===== src/rtl/score_scan_pkg.sv =====
// Purpose: shared constants, converter state type and helpers for the score display path.
// Latency: n/a (declarations and pure functions only).
// Backpressure: n/a.
package score_scan_pkg;

  localparam int NUM_DIGITS = 4;
  localparam int SCORE_W    = 14;
  localparam int BCD_W      = 4 * NUM_DIGITS;

  localparam logic [3:0]         BLANK_CODE = 4'hF;
  localparam logic [SCORE_W-1:0] SCORE_MAX  = 14'd9999;

  // Converter sequencing: wait for a score, run the double-dabble steps, publish.
  typedef enum logic [1:0] {
    IDLE   = 2'd0,
    SHIFT  = 2'd1,
    COMMIT = 2'd2
  } conv_state_e;

  // Scores beyond four decimal digits saturate to the largest displayable value.
  function automatic logic [SCORE_W-1:0] clamp_score(input logic [SCORE_W-1:0] v);
    return (v > SCORE_MAX) ? SCORE_MAX : v;
  endfunction

  // Double-dabble correction: every BCD nibble of 5 or more gets 3 added before the shift.
  function automatic logic [BCD_W-1:0] add3_nibbles(input logic [BCD_W-1:0] b);
    logic [BCD_W-1:0] r;
    r = b;
    for (int i = 0; i < NUM_DIGITS; i++) begin
      if (b[i*4 +: 4] >= 4'd5) begin
        r[i*4 +: 4] = b[i*4 +: 4] + 4'd3;
      end
    end
    return r;
  endfunction

endpackage


===== src/rtl/bin2bcd_seq.sv =====
// Purpose: sequential binary-to-BCD converter (shift-and-add-3) with a one-deep pending slot.
// Latency: start in cycle T -> bcd_valid in cycle T+15 (14 shift steps + commit).
// Backpressure: none; starts while busy are held as pending (last one wins) and chained at commit.
module bin2bcd_seq
  import score_scan_pkg::*;
(
  input  logic               clk,
  input  logic               rst,
  input  logic               start,
  input  logic [SCORE_W-1:0] value,
  output logic               busy,
  output logic [BCD_W-1:0]   bcd_out,
  output logic               bcd_valid
);

  conv_state_e        state;
  conv_state_e        nxt;
  logic [SCORE_W-1:0] bin_sr;
  logic [BCD_W-1:0]   acc;
  logic [BCD_W-1:0]   acc_adj;
  logic [3:0]         step;
  logic               pend_vld;
  logic [SCORE_W-1:0] pend_val;
  logic               load_now;
  logic [SCORE_W-1:0] load_val;

  // A new conversion begins from IDLE on a strobe, or straight out of COMMIT when
  // another value is waiting; a strobe in the COMMIT cycle is newer than the pending one.
  assign load_now = ((state == IDLE) && start) ||
                    ((state == COMMIT) && (start || pend_vld));
  assign load_val = start ? clamp_score(value) : pend_val;
  assign acc_adj  = add3_nibbles(acc);
  assign bcd_out  = acc;

  // State register.
  always_ff @(posedge clk) begin
    if (rst) begin
      state <= IDLE;
    end else begin
      state <= nxt;
    end
  end

  // Next-state: 14 SHIFT steps (step 0..13), then one COMMIT cycle.
  always_comb begin
    nxt = state;
    case (state)
      IDLE:    if (start) nxt = SHIFT;
      SHIFT:   if (step == 4'd13) nxt = COMMIT;
      COMMIT:  nxt = (start || pend_vld) ? SHIFT : IDLE;
      default: nxt = IDLE;
    endcase
  end

  // Outputs: busy covers the whole conversion, bcd_valid marks the publish cycle.
  always_comb begin
    busy      = 1'b0;
    bcd_valid = 1'b0;
    case (state)
      SHIFT:   busy = 1'b1;
      COMMIT:  begin
        busy      = 1'b1;
        bcd_valid = 1'b1;
      end
      default: ;
    endcase
  end

  // Datapath: load a fresh operand, or shift {acc, bin_sr} left after the add-3 correction.
  always_ff @(posedge clk) begin
    if (rst) begin
      bin_sr <= '0;
      acc    <= '0;
      step   <= '0;
    end else if (load_now) begin
      bin_sr <= load_val;
      acc    <= '0;
      step   <= '0;
    end else if (state == SHIFT) begin
      acc    <= {acc_adj[BCD_W-2:0], bin_sr[SCORE_W-1]};
      bin_sr <= {bin_sr[SCORE_W-2:0], 1'b0};
      step   <= step + 4'd1;
    end
  end

  // Pending slot: strobes during SHIFT overwrite it; COMMIT always consumes or discards it.
  always_ff @(posedge clk) begin
    if (rst) begin
      pend_vld <= 1'b0;
      pend_val <= '0;
    end else if ((state == SHIFT) && start) begin
      pend_vld <= 1'b1;
      pend_val <= clamp_score(value);
    end else if (state == COMMIT) begin
      pend_vld <= 1'b0;
    end
  end

endmodule


===== src/rtl/score_scan.sv =====
// Purpose: score to 4-digit multiplexed 7-seg feed (BCD conversion, leading-zero blanking, scan).
// Latency: load in T -> new value displayed from T+16; digit/an registered one cycle after scan index.
// Backpressure: none; loads while busy are queued one deep (last wins), scanning never stalls.
module score_scan
  import score_scan_pkg::*;
#(
  parameter int REFRESH_DIV = 50000
) (
  input  logic               clk,
  input  logic               rst,
  input  logic [SCORE_W-1:0] score_in,
  input  logic               score_load,
  output logic               busy,
  output logic [3:0]         digit,
  output logic [3:0]         an
);

  localparam logic [15:0] PRESC_LAST = 16'(REFRESH_DIV - 1);

  logic [BCD_W-1:0] bcd;
  logic             bcd_valid;
  logic [BCD_W-1:0] disp;
  logic [15:0]      presc;
  logic [1:0]       scan_idx;
  logic [3:0]       nib;
  logic             blank;
  logic [3:0]       code;
  logic             d3z;
  logic             d2z;
  logic             d1z;

  bin2bcd_seq u_conv (
    .clk       (clk),
    .rst       (rst),
    .start     (score_load),
    .value     (score_in),
    .busy      (busy),
    .bcd_out   (bcd),
    .bcd_valid (bcd_valid)
  );

  // Displayed value only moves at commit, so the scan never shows a half-converted number.
  always_ff @(posedge clk) begin
    if (rst) begin
      disp <= '0;
    end else if (bcd_valid) begin
      disp <= bcd;
    end
  end

  // Prescaler sets the dwell time per digit; each wrap advances the scan index.
  always_ff @(posedge clk) begin
    if (rst) begin
      presc    <= '0;
      scan_idx <= '0;
    end else if (presc == PRESC_LAST) begin
      presc    <= '0;
      scan_idx <= scan_idx + 2'd1;
    end else begin
      presc <= presc + 16'd1;
    end
  end

  assign d3z = (disp[15:12] == 4'd0);
  assign d2z = (disp[11:8]  == 4'd0);
  assign d1z = (disp[7:4]   == 4'd0);

  // Select the nibble for the current slot and blank it if it is a leading zero.
  always_comb begin
    nib   = disp[{scan_idx, 2'b00} +: 4];
    blank = 1'b0;
    case (scan_idx)
      2'd3:    blank = d3z;
      2'd2:    blank = d3z & d2z;
      2'd1:    blank = d3z & d2z & d1z;
      default: blank = 1'b0;
    endcase
    code = blank ? BLANK_CODE : nib;
  end

  // Register digit and anode together so the decoder never sees them skewed.
  always_ff @(posedge clk) begin
    if (rst) begin
      an    <= 4'b1111;
      digit <= BLANK_CODE;
    end else begin
      an    <= 4'b1111 ^ (4'b0001 << scan_idx);
      digit <= code;
    end
  end

endmodule


===== config.mk =====
export PLATFORM = ihp-sg13g2
export DESIGN_NAME = score_scan
export DESIGN_NICKNAME = d
export VERILOG_FILES = /design/src/rtl/score_scan_pkg.sv /design/src/rtl/bin2bcd_seq.sv /design/src/rtl/score_scan.sv
export SDC_FILE = /design/constraint.sdc
export NUM_CORES = 1
export LEC_CHECK = 0
export BUFFER_PORTS_ARGS = -buffer_cell sg13g2_buf_1
export CORE_UTILIZATION = 30
export DETAILED_ROUTE_END_ITERATION = 6
export GPL_ROUTABILITY_DRIVEN = 0
export HOLD_SLACK_MARGIN = 0.1
export PLACE_DENSITY = 0.48
export REMOVE_ABC_BUFFERS = 1
export SETUP_SLACK_MARGIN = 0.4
export SYNTH_ARGS = -nofsm -noshare
export SYNTH_HDL_FRONTEND = slang
export SYNTH_SLANG_ARGS = --single-unit

===== constraint.sdc =====
create_clock -name clk -period 1.3 [get_ports clk]
set_input_delay 0.195 -clock clk [delete_from_list [all_inputs] [get_ports clk]]
set_output_delay 0.195 -clock clk [all_outputs]
set_load 0.005 [all_outputs]

==> metrics, run 1 <==
CP bufs+invs 4; Worst Hold Margin 131 ps; Die Height 205 µm; RSZ-0062 raised after global routing yes; share of cells above drive strength 1 25.1%; Tap Cells 0; mux contribution to synthesized area 2.81%; Synth area leaders dfrbpq_1 (53%), nand2_1 (5.4%), a21oi_1 (4.7%); Total GRT Usage 5.19%; root buffer cell buf_8; Crit path top cell by count buf_1; ANT nets after route 0; total power 7.31 mW; compound-gate portion of the synthesized area 13.4%; Setup Crit Path Kind flip-flop to flip-flop; Syn. warnings 1; row count 44; Worst-path clk slew 30 ps; Via density 5.53; fmax 950 MHz; xor and xnor fraction of the mapped netlist area 3.52%; Post-Layout Cell Count 720; Congestion Overflow GR 0; initial DRC count 211; crit share post-route 80.9%; top-count cell post-synth dfrbpq_1; Initial Util 30.7%; CP max FO 7; Clock Latency Late Sink 300 ps; DIE WIDTH 205 µm; WL final 16.1 mm; Final Skew 5.68 ps; max-fanout violation count 1; final slew viol count 0; H-tree Lvls 4; first-pass GRT wire length 25.0 mm; Hold Crit Class input port to flip-flop; failing checks fanout limit; Seq/Total Area, Yosys 52.6%; # setup viols final 0; post-synthesis simple-gate area fraction 20.7%; PnR worst setup slack 248 ps; vias in the first global route 4098; pre-CTS WS 108 ps; Pre-Repair DR Iteration Count 4; CTS max path bufs 2; Max Cap Viol 0; Synth Flop Type dfrbpq_1; synth unique cells 36; Max-slew headroom 90.6%; clock tree sinks 93; flops & latches, synth 93; largest family of logic cells by synthesized area simple AND/OR/NAND/NOR gates; Cells after Synth 520; ANT cells 0; Layout Nets 736; largest net degree at the start of global routing 17; CP max stage delay 190 ps; dominant cell type by area after synthesis dfrbpq_1; Startpoint Class flip-flop; Worst-Margin Slew 235 ps; die area 42000 µm²; minimum clock period 1050 ps; detailed placer's ending HPWL 11.2 mm; CP arrival 1220 ps; VDD IR max 11.7 mV; Critical Path End Type flip-flop; vias 3984; DRC 0; synth cell count leaders dfrbpq_1 (93), nand2_1 (65), a21oi_1 (45), o21ai_1 (42), nor2_1 (35); CTS tree done; I/O Buffers 25; CP max stage cell dfrbpq_2; final hold violations 0; WL per Instance 22.3 µm; Post-Syn Area 8660 µm²; outcome finished, violations left; leak pwr 1090 nW; cell family with most CP delay buffers and inverters; placed insts 640; CP cell instances nand2b_2, buf_1, buf_2, nor2_2, buf_8, buf_1, nand3_1, o21ai_1; worst path required time 1470 ps; mean cell area of the mapped netlist 16.7 µm²; Power Density 613 nW/µm²; # IOs 26; area growth from synthesis to layout 37.5%; antenna violations before repair 0; post-synth top area share 52.6%; number of CTS-inserted buffers 17; Core ar. 28200 µm²
==> tightest hold or removal path: cells and delay by family <==
family / cells / cell delay, ps
and+or+nand+nor: 1 / 60
AOI/OAI and AO/OA: 1 / 50
buffers and inverters: 1 / 90
==> final cells by class <==
class / instances / area [µm²]
Multi-Input combinational cell: 350 / 3900
Sequential cell: 93 / 4570
Fill cell: 1733 / 16300
Timing Repair Buffer: 132 / 1820
Inverter: 32 / 176
Tie cell: 93 / 675
Clock inverter: 3 / 16.3
Clock buffer: 17 / 749
==> per-layer routing <==
layer	track usage, %	part of all wire [%]	wire length, µm
Metal5	0	0	0
Metal4	0.339	3.4	549
Metal3	8.00	40	6460
Metal2	13.0	56	9050
==> state kept, by name, summed over array words and instances (netlist names), 4 cells and up <==
| signal | count |
|---|---|
| an | 4 |
| digit | 4 |
| u_conv.step | 4 |
| presc | 16 |
| u_conv.bin_sr | 14 |
| disp | 16 |
| u_conv.bcd_out | 16 |
| u_conv.pend_val | 14 |
==> worst paths after layout <==
path | cells past startpoint | endpoint | slack (ps) | startpoint
max | 8 | u_conv.pend_val[7] | 250 | u_conv.state[1]
min | 3 | u_conv.pend_val[4] | 130 | score_in[4]
max reg2reg | 8 | u_conv.pend_val[7] | 250 | u_conv.state[1]
min reg2reg | 2 | u_conv.pend_val[6] | 290 | u_conv.pend_val[6]
==> cells by family (layout without fill, tap and decap cells) <==
kind of cell / Yosys count / in the layout
and+or+nand+nor: 206 / 206
AOI/OAI and AO/OA: 114 / 114
DFF: 93 / 93
buffers and inverters: 76 / 184
xor gates and xnor gates: 21 / 21
muxes: 9 / 9
other: 1 / 93
==> cell usage in the layout (no fill, tap or decap), drive strengths merged, types with 19 or more instances in the layout <==
cell type / count
dfrbpq: 93
nor2: 46
a221oi: 19
nand3: 23
tiehi: 93
buf: 142
a21oi: 47
nand2: 66
o21ai: 42
inv: 35
==> report_power, final <==
group	internal (mW)	switching [mW]	total [mW]
logic	0.290	0.293	0.583
clock network	1.85	0.862	2.71
registers	3.97	0.0414	4.01
total	6.11	1.20	7.31
==> repair_timing <==
item / CTS / global route
setup buffers: 37 / 16
endpoints found under the hold margin: 9 / 0
pin swaps: 31 / 56
hold buffers: 7 / 0
endpoints found under the setup margin: 82 / 87
resized for setup: 87 / 97
==> per-stage QoR <==
stage | util [%] | setup TNS [ps] | instance area (µm²)
6_report | 42.3 | 0 | 11900
5_1_grt | 42.3 | 0 | 11900
4_1_cts | 39.4 | 0 | 11100
3_5_place_dp | 33.5 | 0 | 9450
3_3_place_gp | 33.5 | 0 | 9450
2_1_floorplan | - | -9620 | 8910
Power figures use the tool's default switching activity.
==> run 2, diff against run 1 <==
clock period = 1 ns   (was 1.3 ns; I/O delays follow)
==> run 2 against run 1 <==
  * The run ends with fanout limit, setup timing unresolved
  * Routed wire length shrank 0.88%
  * Worst setup slack lost 320 ps
  * First-iteration DRC count shrank 2.8%
  * Hold slack lost 0.66 ps
  * Sequential cell count is the same
  * Global-route usage grew 0.070 points
  * Cell area grew 4.5%
  * Core utilization grew 1.9 points
  * Register-to-register slack lost 320 ps
  * Largest power group unchanged
==> metrics, run 2 (synthesis results as in run 1) <==
outcome finished, violations left (unchanged); failing checks fanout limit, setup timing (was fanout limit); Net Sw Frac 16.3% (was 16.4%); Initial Util 30.7% (unchanged); Power Density 768 nW/µm² (was 613 nW/µm²); commonest non-fill, non-tap cell in the layout tiehi (unchanged); crit share post-route 108% (was 80.9%); vias in the first global route 4235 (was 4098); WL final 15.9 mm (was 16.1 mm); die area 42000 µm² (unchanged); Max-slew headroom 90.0% (was 90.6%); worst path required time 1180 ps (was 1470 ps); ANT nets after route 0 (unchanged); Final Skew 8.81 ps (was 5.68 ps); fin area 12500 µm² (was 11900 µm²); Worst-path clk slew 30 ps (about the same); Via density 5.41 (was 5.53); largest net degree at the start of global routing 17 (unchanged); number of CTS-inserted buffers 17 (unchanged); final hold violations 0 (unchanged); Gate power share 8.6% (was 8.0%); most frequent cells in the layout tiehi (93), buf_1 (80), dfrbpq_1 (79), o21ai_1 (42), buf_8 (34) (was tiehi (93), dfrbpq_1 (84), buf_1 (61), nand2_1 (44), o21ai_1 (42)); area growth from synthesis to layout 43.8% (was 37.5%); sequential fraction of design power 54.6% (was 54.9%); CP bufs+invs 4 (unchanged); # IOs 26 (unchanged); Core ar. 28200 µm² (unchanged); Critical Path End Type flip-flop (unchanged); Internal Pwr Total 8.01 mW (was 6.11 mW); RSZ-0062 raised after global routing yes (unchanged); DIE WIDTH 205 µm (unchanged); WL per Instance 21.3 µm (was 22.3 µm); row count 44 (unchanged); DR top layer Metal4 (unchanged); final core utilization 44.2% (was 42.3%); clock tree sinks 93 (unchanged); Clock Latency Late Sink 300 ps (about the same); share of cells above drive strength 1 29.1% (was 25.1%); FILL cells 1698 (was 1733); CP arrival 1250 ps (was 1220 ps); final slew viol count 0 (unchanged); CTS tree done (unchanged); Post-Layout Cell Count 749 (was 720); PnR worst setup slack -76.2 ps (was 248 ps); CP max FO 7 (unchanged); I/O Buffers 25 (unchanged); CP max stage cell dfrbpq_2 (unchanged); vias 4049 (was 3984); initial DRC count 205 (was 211); Psw 1.56 mW (was 1.20 mW); Metal4 routed WL 277 µm (was 549 µm); R2R setup slack -80 ps (was 250 ps); placed insts 683 (was 640); max-fanout violation count 1 (unchanged); FF/Latch Area 4580 µm² (was 4570 µm²); CTS max path bufs 2 (unchanged); Hold Crit Class input port to flip-flop (unchanged); CP max stage delay 200 ps (was 190 ps); fmax 929 MHz (was 950 MHz); Max Cap Viol 0 (unchanged); root buffer cell buf_8 (unchanged); Total GRT Usage 5.26% (was 5.19%); antenna violations before repair 0 (unchanged); Cell Area, Placed 9880 µm² (was 9450 µm²); WL Metal3 6.53 mm (was 6.46 mm); Setup Crit Path Kind flip-flop to flip-flop (unchanged); leak pwr 1070 nW (was 1090 nW); H-tree Lvls 4 (unchanged); Metal2 wire length 9.12 mm (was 9.05 mm); Worst Hold Margin 130 ps (was 131 ps); cell family with most CP delay buffers and inverters (unchanged); Pre-Repair DR Iteration Count 4 (unchanged); CP cell instances buf_1, nand2b_2, buf_8, nor2_2, buf_2, buf_8, o21ai_1, a21oi_2 (was nand2b_2, buf_1, buf_2, nor2_2, buf_8, buf_1, nand3_1, o21ai_1); first-pass GRT wire length 25.7 mm (was 25.0 mm); Fin Setup TNS -1480 ps (was 0 ps); ANT cells 0 (unchanged); Crit path top cell by count buf_8 (was buf_1); minimum clock period 1080 ps (was 1050 ps); Tap Cells 0 (unchanged); Layout Nets 765 (was 736); Congestion Overflow GR 0 (unchanged); area occupied by multi-input gates 3990 µm² (was 3900 µm²); total power 9.57 mW (was 7.31 mW); VDD IR max 30.3 mV (was 11.7 mV); detailed placer's ending HPWL 11.1 mm (was 11.2 mm); Worst-Margin Slew 252 ps (was 235 ps); Die Height 205 µm (unchanged); # setup viols final 43 (was 0); Startpoint Class flip-flop (unchanged); clock share of power 36.8% (was 37.1%); pre-CTS WS -135 ps (was 108 ps); DRC 0 (unchanged)
run 2: cell types whose count changed in the layout (fill, tap and decap cells not counted), sizes merged:
cell         previous run  this run
dlygate4sd3             7         5
buf                   142       173
run 2: power groups by stage:
stage / combinational, mW / clock, mW / sequential, mW
finish: 0.827 / 3.52 / 5.22
global route: 0.899 / 3.76 / 5.23
CTS: 0.672 / 3.60 / 5.22
detailed placement: 0.484 / 0 / 5.25
global placement: 0.479 / 0 / 5.25
floorplan: 0.259 / 0 / 5.24
run 2: timing repair:
action                                  CTS  global route
hold endpoints to repair                  8             0
hold buffers                              5             0
gates cloned                              0             0
endpoints found under the setup margin  100           102
pin swaps                                79            45
resized for setup                       166            46
setup buffers                            23            18
run 2: worst min-delay path: stages:
cell	delay, ps
buf_1	60
buf_1	80
nand3_1	50
a21oi_1	50
run 2: layout make-up:
cell class / instances / share of cell area [%]
multi-input combinational: 350 / 32.0
tie: 93 / 5.42
timing repair buffer: 161 / 18.1
sequential: 93 / 36.8
clock inverter: 3 / 0.131
inverter: 32 / 1.52
clock buffer: 17 / 6.02
run 2: worst paths after layout:
path | from | end | cells after the start
setup reg to reg | u_conv.state[0] | u_conv.pend_val[3] | 8
hold / removal | score_in[5] | u_conv.bin_sr[5] | 4
hold reg to reg | u_conv.bin_sr[12] | u_conv.bin_sr[12] | 2
setup / recovery | u_conv.state[0] | u_conv.pend_val[3] | 8
run 2: per-layer routing:
layer / GRT usage [%] / up-vias
Metal1: - / 2234
Metal2: 13.6 / 1765
Metal3: 8.01 / 50
Metal4: 0 / 0
Metal5: 0 / -
==> run 3, diff against run 2 <==
CORE_ASPECT_RATIO = 1.5   (was not set)
==> run 3 against run 2 <==
  * The run still ends with fanout limit, setup timing unresolved
  * Count of clock-buffer cells in the layout stayed put
  * Register-to-register slack improved by 40 ps
  * Hold slack got worse by 8.0 ps
  * Worst setup slack better by 43 ps
  * Non-clock buffer count shrank 14
  * Global-route usage grew 0.065 points
  * Sequential share of layout area is 1.6 points higher
  * Sequential power hardly changed
==> metrics, run 3 (synthesis results as in run 1) <==
Post-Layout Cell Count 735 (was 749); Total GRT Usage 5.32% (was 5.26%); worst path required time 1180 ps (about the same); # IOs 26 (unchanged); initial DRC count 225 (was 205); clock tree sinks 93 (unchanged); # setup viols final 14 (was 43); H-tree Lvls 4 (unchanged); fmax 968 MHz (was 929 MHz); Tap Cells 0 (unchanged); Setup Crit Path Kind flip-flop to flip-flop (unchanged); Max Cap Viol 0 (unchanged); Clock Latency Late Sink 290 ps (was 300 ps); Pre-Repair DR Iteration Count 4 (unchanged); WL final 15.8 mm (was 15.9 mm); CP arrival 1210 ps (was 1250 ps); DIE WIDTH 174 µm (was 205 µm); total power 9.44 mW (was 9.57 mW); DRC 0 (unchanged); FILL cells 1770 (was 1698); Critical Path Start presc[1] (was u_conv.state[0]); VDD IR max 9.41 mV (was 30.3 mV); CTS tree done (unchanged); Congestion Overflow GR 0 (unchanged); failing checks fanout limit, setup timing (unchanged); number of CTS-inserted buffers 17 (unchanged); ANT cells 0 (unchanged); Hold Crit Class input port to flip-flop (unchanged); Max-slew headroom 91.7% (was 90.0%); CP max stage delay 190 ps (was 200 ps); Die Height 243 µm (was 205 µm); area occupied by multi-input gates 3970 µm² (was 3990 µm²); Layout Nets 751 (was 765); Critical Path End Type flip-flop (unchanged); final slew viol count 0 (unchanged); WL per Instance 21.5 µm (was 21.3 µm); CP cell instances nand4_1, buf_1, buf_4, nor4_1, xnor2_1, nor2_2 (was buf_1, nand2b_2, buf_8, nor2_2, buf_2, buf_8, o21ai_1, a21oi_2); CP max stage cell nor4_1 (was dfrbpq_2); commonest non-fill, non-tap cell in the layout tiehi (unchanged); leak pwr 1080 nW (was 1070 nW); worst hold path startpoint score_in[10] (was score_in[5]); Core ar. 28200 µm² (about the same); pre-CTS WS -92.0 ps (was -135 ps); largest net degree at the start of global routing 17 (unchanged); row count 54 (was 44); max-fanout violation count 1 (unchanged); area growth from synthesis to layout 37.6% (was 43.8%); die area 42200 µm² (was 42000 µm²); FF/Latch Area 4580 µm² (unchanged); most frequent cells in the layout tiehi (93), dfrbpq_1 (79), buf_1 (73), o21ai_1 (42), nand2_1 (39) (was tiehi (93), buf_1 (80), dfrbpq_1 (79), o21ai_1 (42), buf_8 (34)); final core utilization 42.2% (was 44.2%); root buffer cell buf_8 (unchanged); outcome finished, violations left (unchanged); detailed placer's ending HPWL 11.6 mm (was 11.1 mm); antenna violations before repair 0 (unchanged); minimum clock period 1030 ps (was 1080 ps); share of cells above drive strength 1 27.9% (was 29.1%); Via density 5.43 (was 5.41); CTS max path bufs 2 (unchanged); ANT nets after route 0 (unchanged); PnR worst setup slack -33.0 ps (was -76.2 ps); Fin Setup TNS -203 ps (was -1480 ps); CP max FO 7 (unchanged); crit share post-route 103% (was 108%); I/O Buffers 25 (unchanged); vias in the first global route 4247 (was 4235); Power Density 792 nW/µm² (was 768 nW/µm²); Startpoint Class flip-flop (unchanged); placed insts 682 (was 683); Final Skew 4.84 ps (was 8.81 ps); vias 3994 (was 4049); Initial Util 30.7% (about the same); Worst-Margin Slew 208 ps (was 252 ps); first-pass GRT wire length 26.2 mm (was 25.7 mm); RSZ-0062 raised after global routing yes (unchanged); Worst-path clk slew 30 ps (about the same); final hold violations 0 (unchanged); reg2reg start presc[1] (was u_conv.state[0])
==> run 3: cell types whose count changed in the layout (fill, tap and decap cells not counted), sizes merged <==
cell / previous run / this run
buf: 173 / 159
==> run 3: power by group <==
| group | total (mW) | switching, mW | internal, mW |
|---|---|---|---|
| Combinational | 0.693 | 0.359 | 0.335 |
| Clock | 3.53 | 1.13 | 2.40 |
| Sequential | 5.22 | 0.0569 | 5.16 |
==> run 3: worst max-delay path, delay by kind of cell, from the launching register on <==
| kind | cells | cell delay, ps |
|---|---|---|
| simple gates | 3 | 380 |
| buf+inv | 2 | 220 |
| flops | 1 | 180 |
| xor+xnor | 1 | 140 |
==> run 3: routing by layer <==
metal   routed length, µm  GRT usage (%)  vias up
Metal5                  0              0        -
Metal4                251              0        0
Metal3               5810           7.13       44
Metal2               9760           15.2     1753
Metal1                  -              -     2197
==> run 3: metrics by stage <==
step / hold WS (ps) / cell area (µm²)
2_1_floorplan: 203 / 8910
3_3_place_gp: 279 / 9890
3_5_place_dp: 280 / 9890
4_1_cts: 111 / 11700
5_1_grt: 132 / 11900
6_report: 122 / 11900
==> run 3: path summary, 6_finish.rpt <==
check                                            to  cells after the start  slack, ps
worst max register to register            presc[15]                      6        -30
worst min register to register   u_conv.pend_val[6]                      2        290
worst min-delay path            u_conv.pend_val[10]                      3        120
worst max-delay path                      presc[15]                      6        -30
==> run 3: repair_timing <==
action	in CTS	in global routing
pin swaps	58	29
hold buffers	5	0
hold endpoints to repair	8	0
resized for setup	147	28
endpoints found under the setup margin	98	102
setup buffers	19	9
==> run 3: final cells by class <==
type	instances	share of cell area (%)
Timing Repair Buffer	147	14.7
Clock inverter	3	0.137
Inverter	32	1.49
Clock buffer	17	6.29
Tie cell	93	5.66
Sequential cell	93	38.4
Multi-Input combinational cell	350	33.3
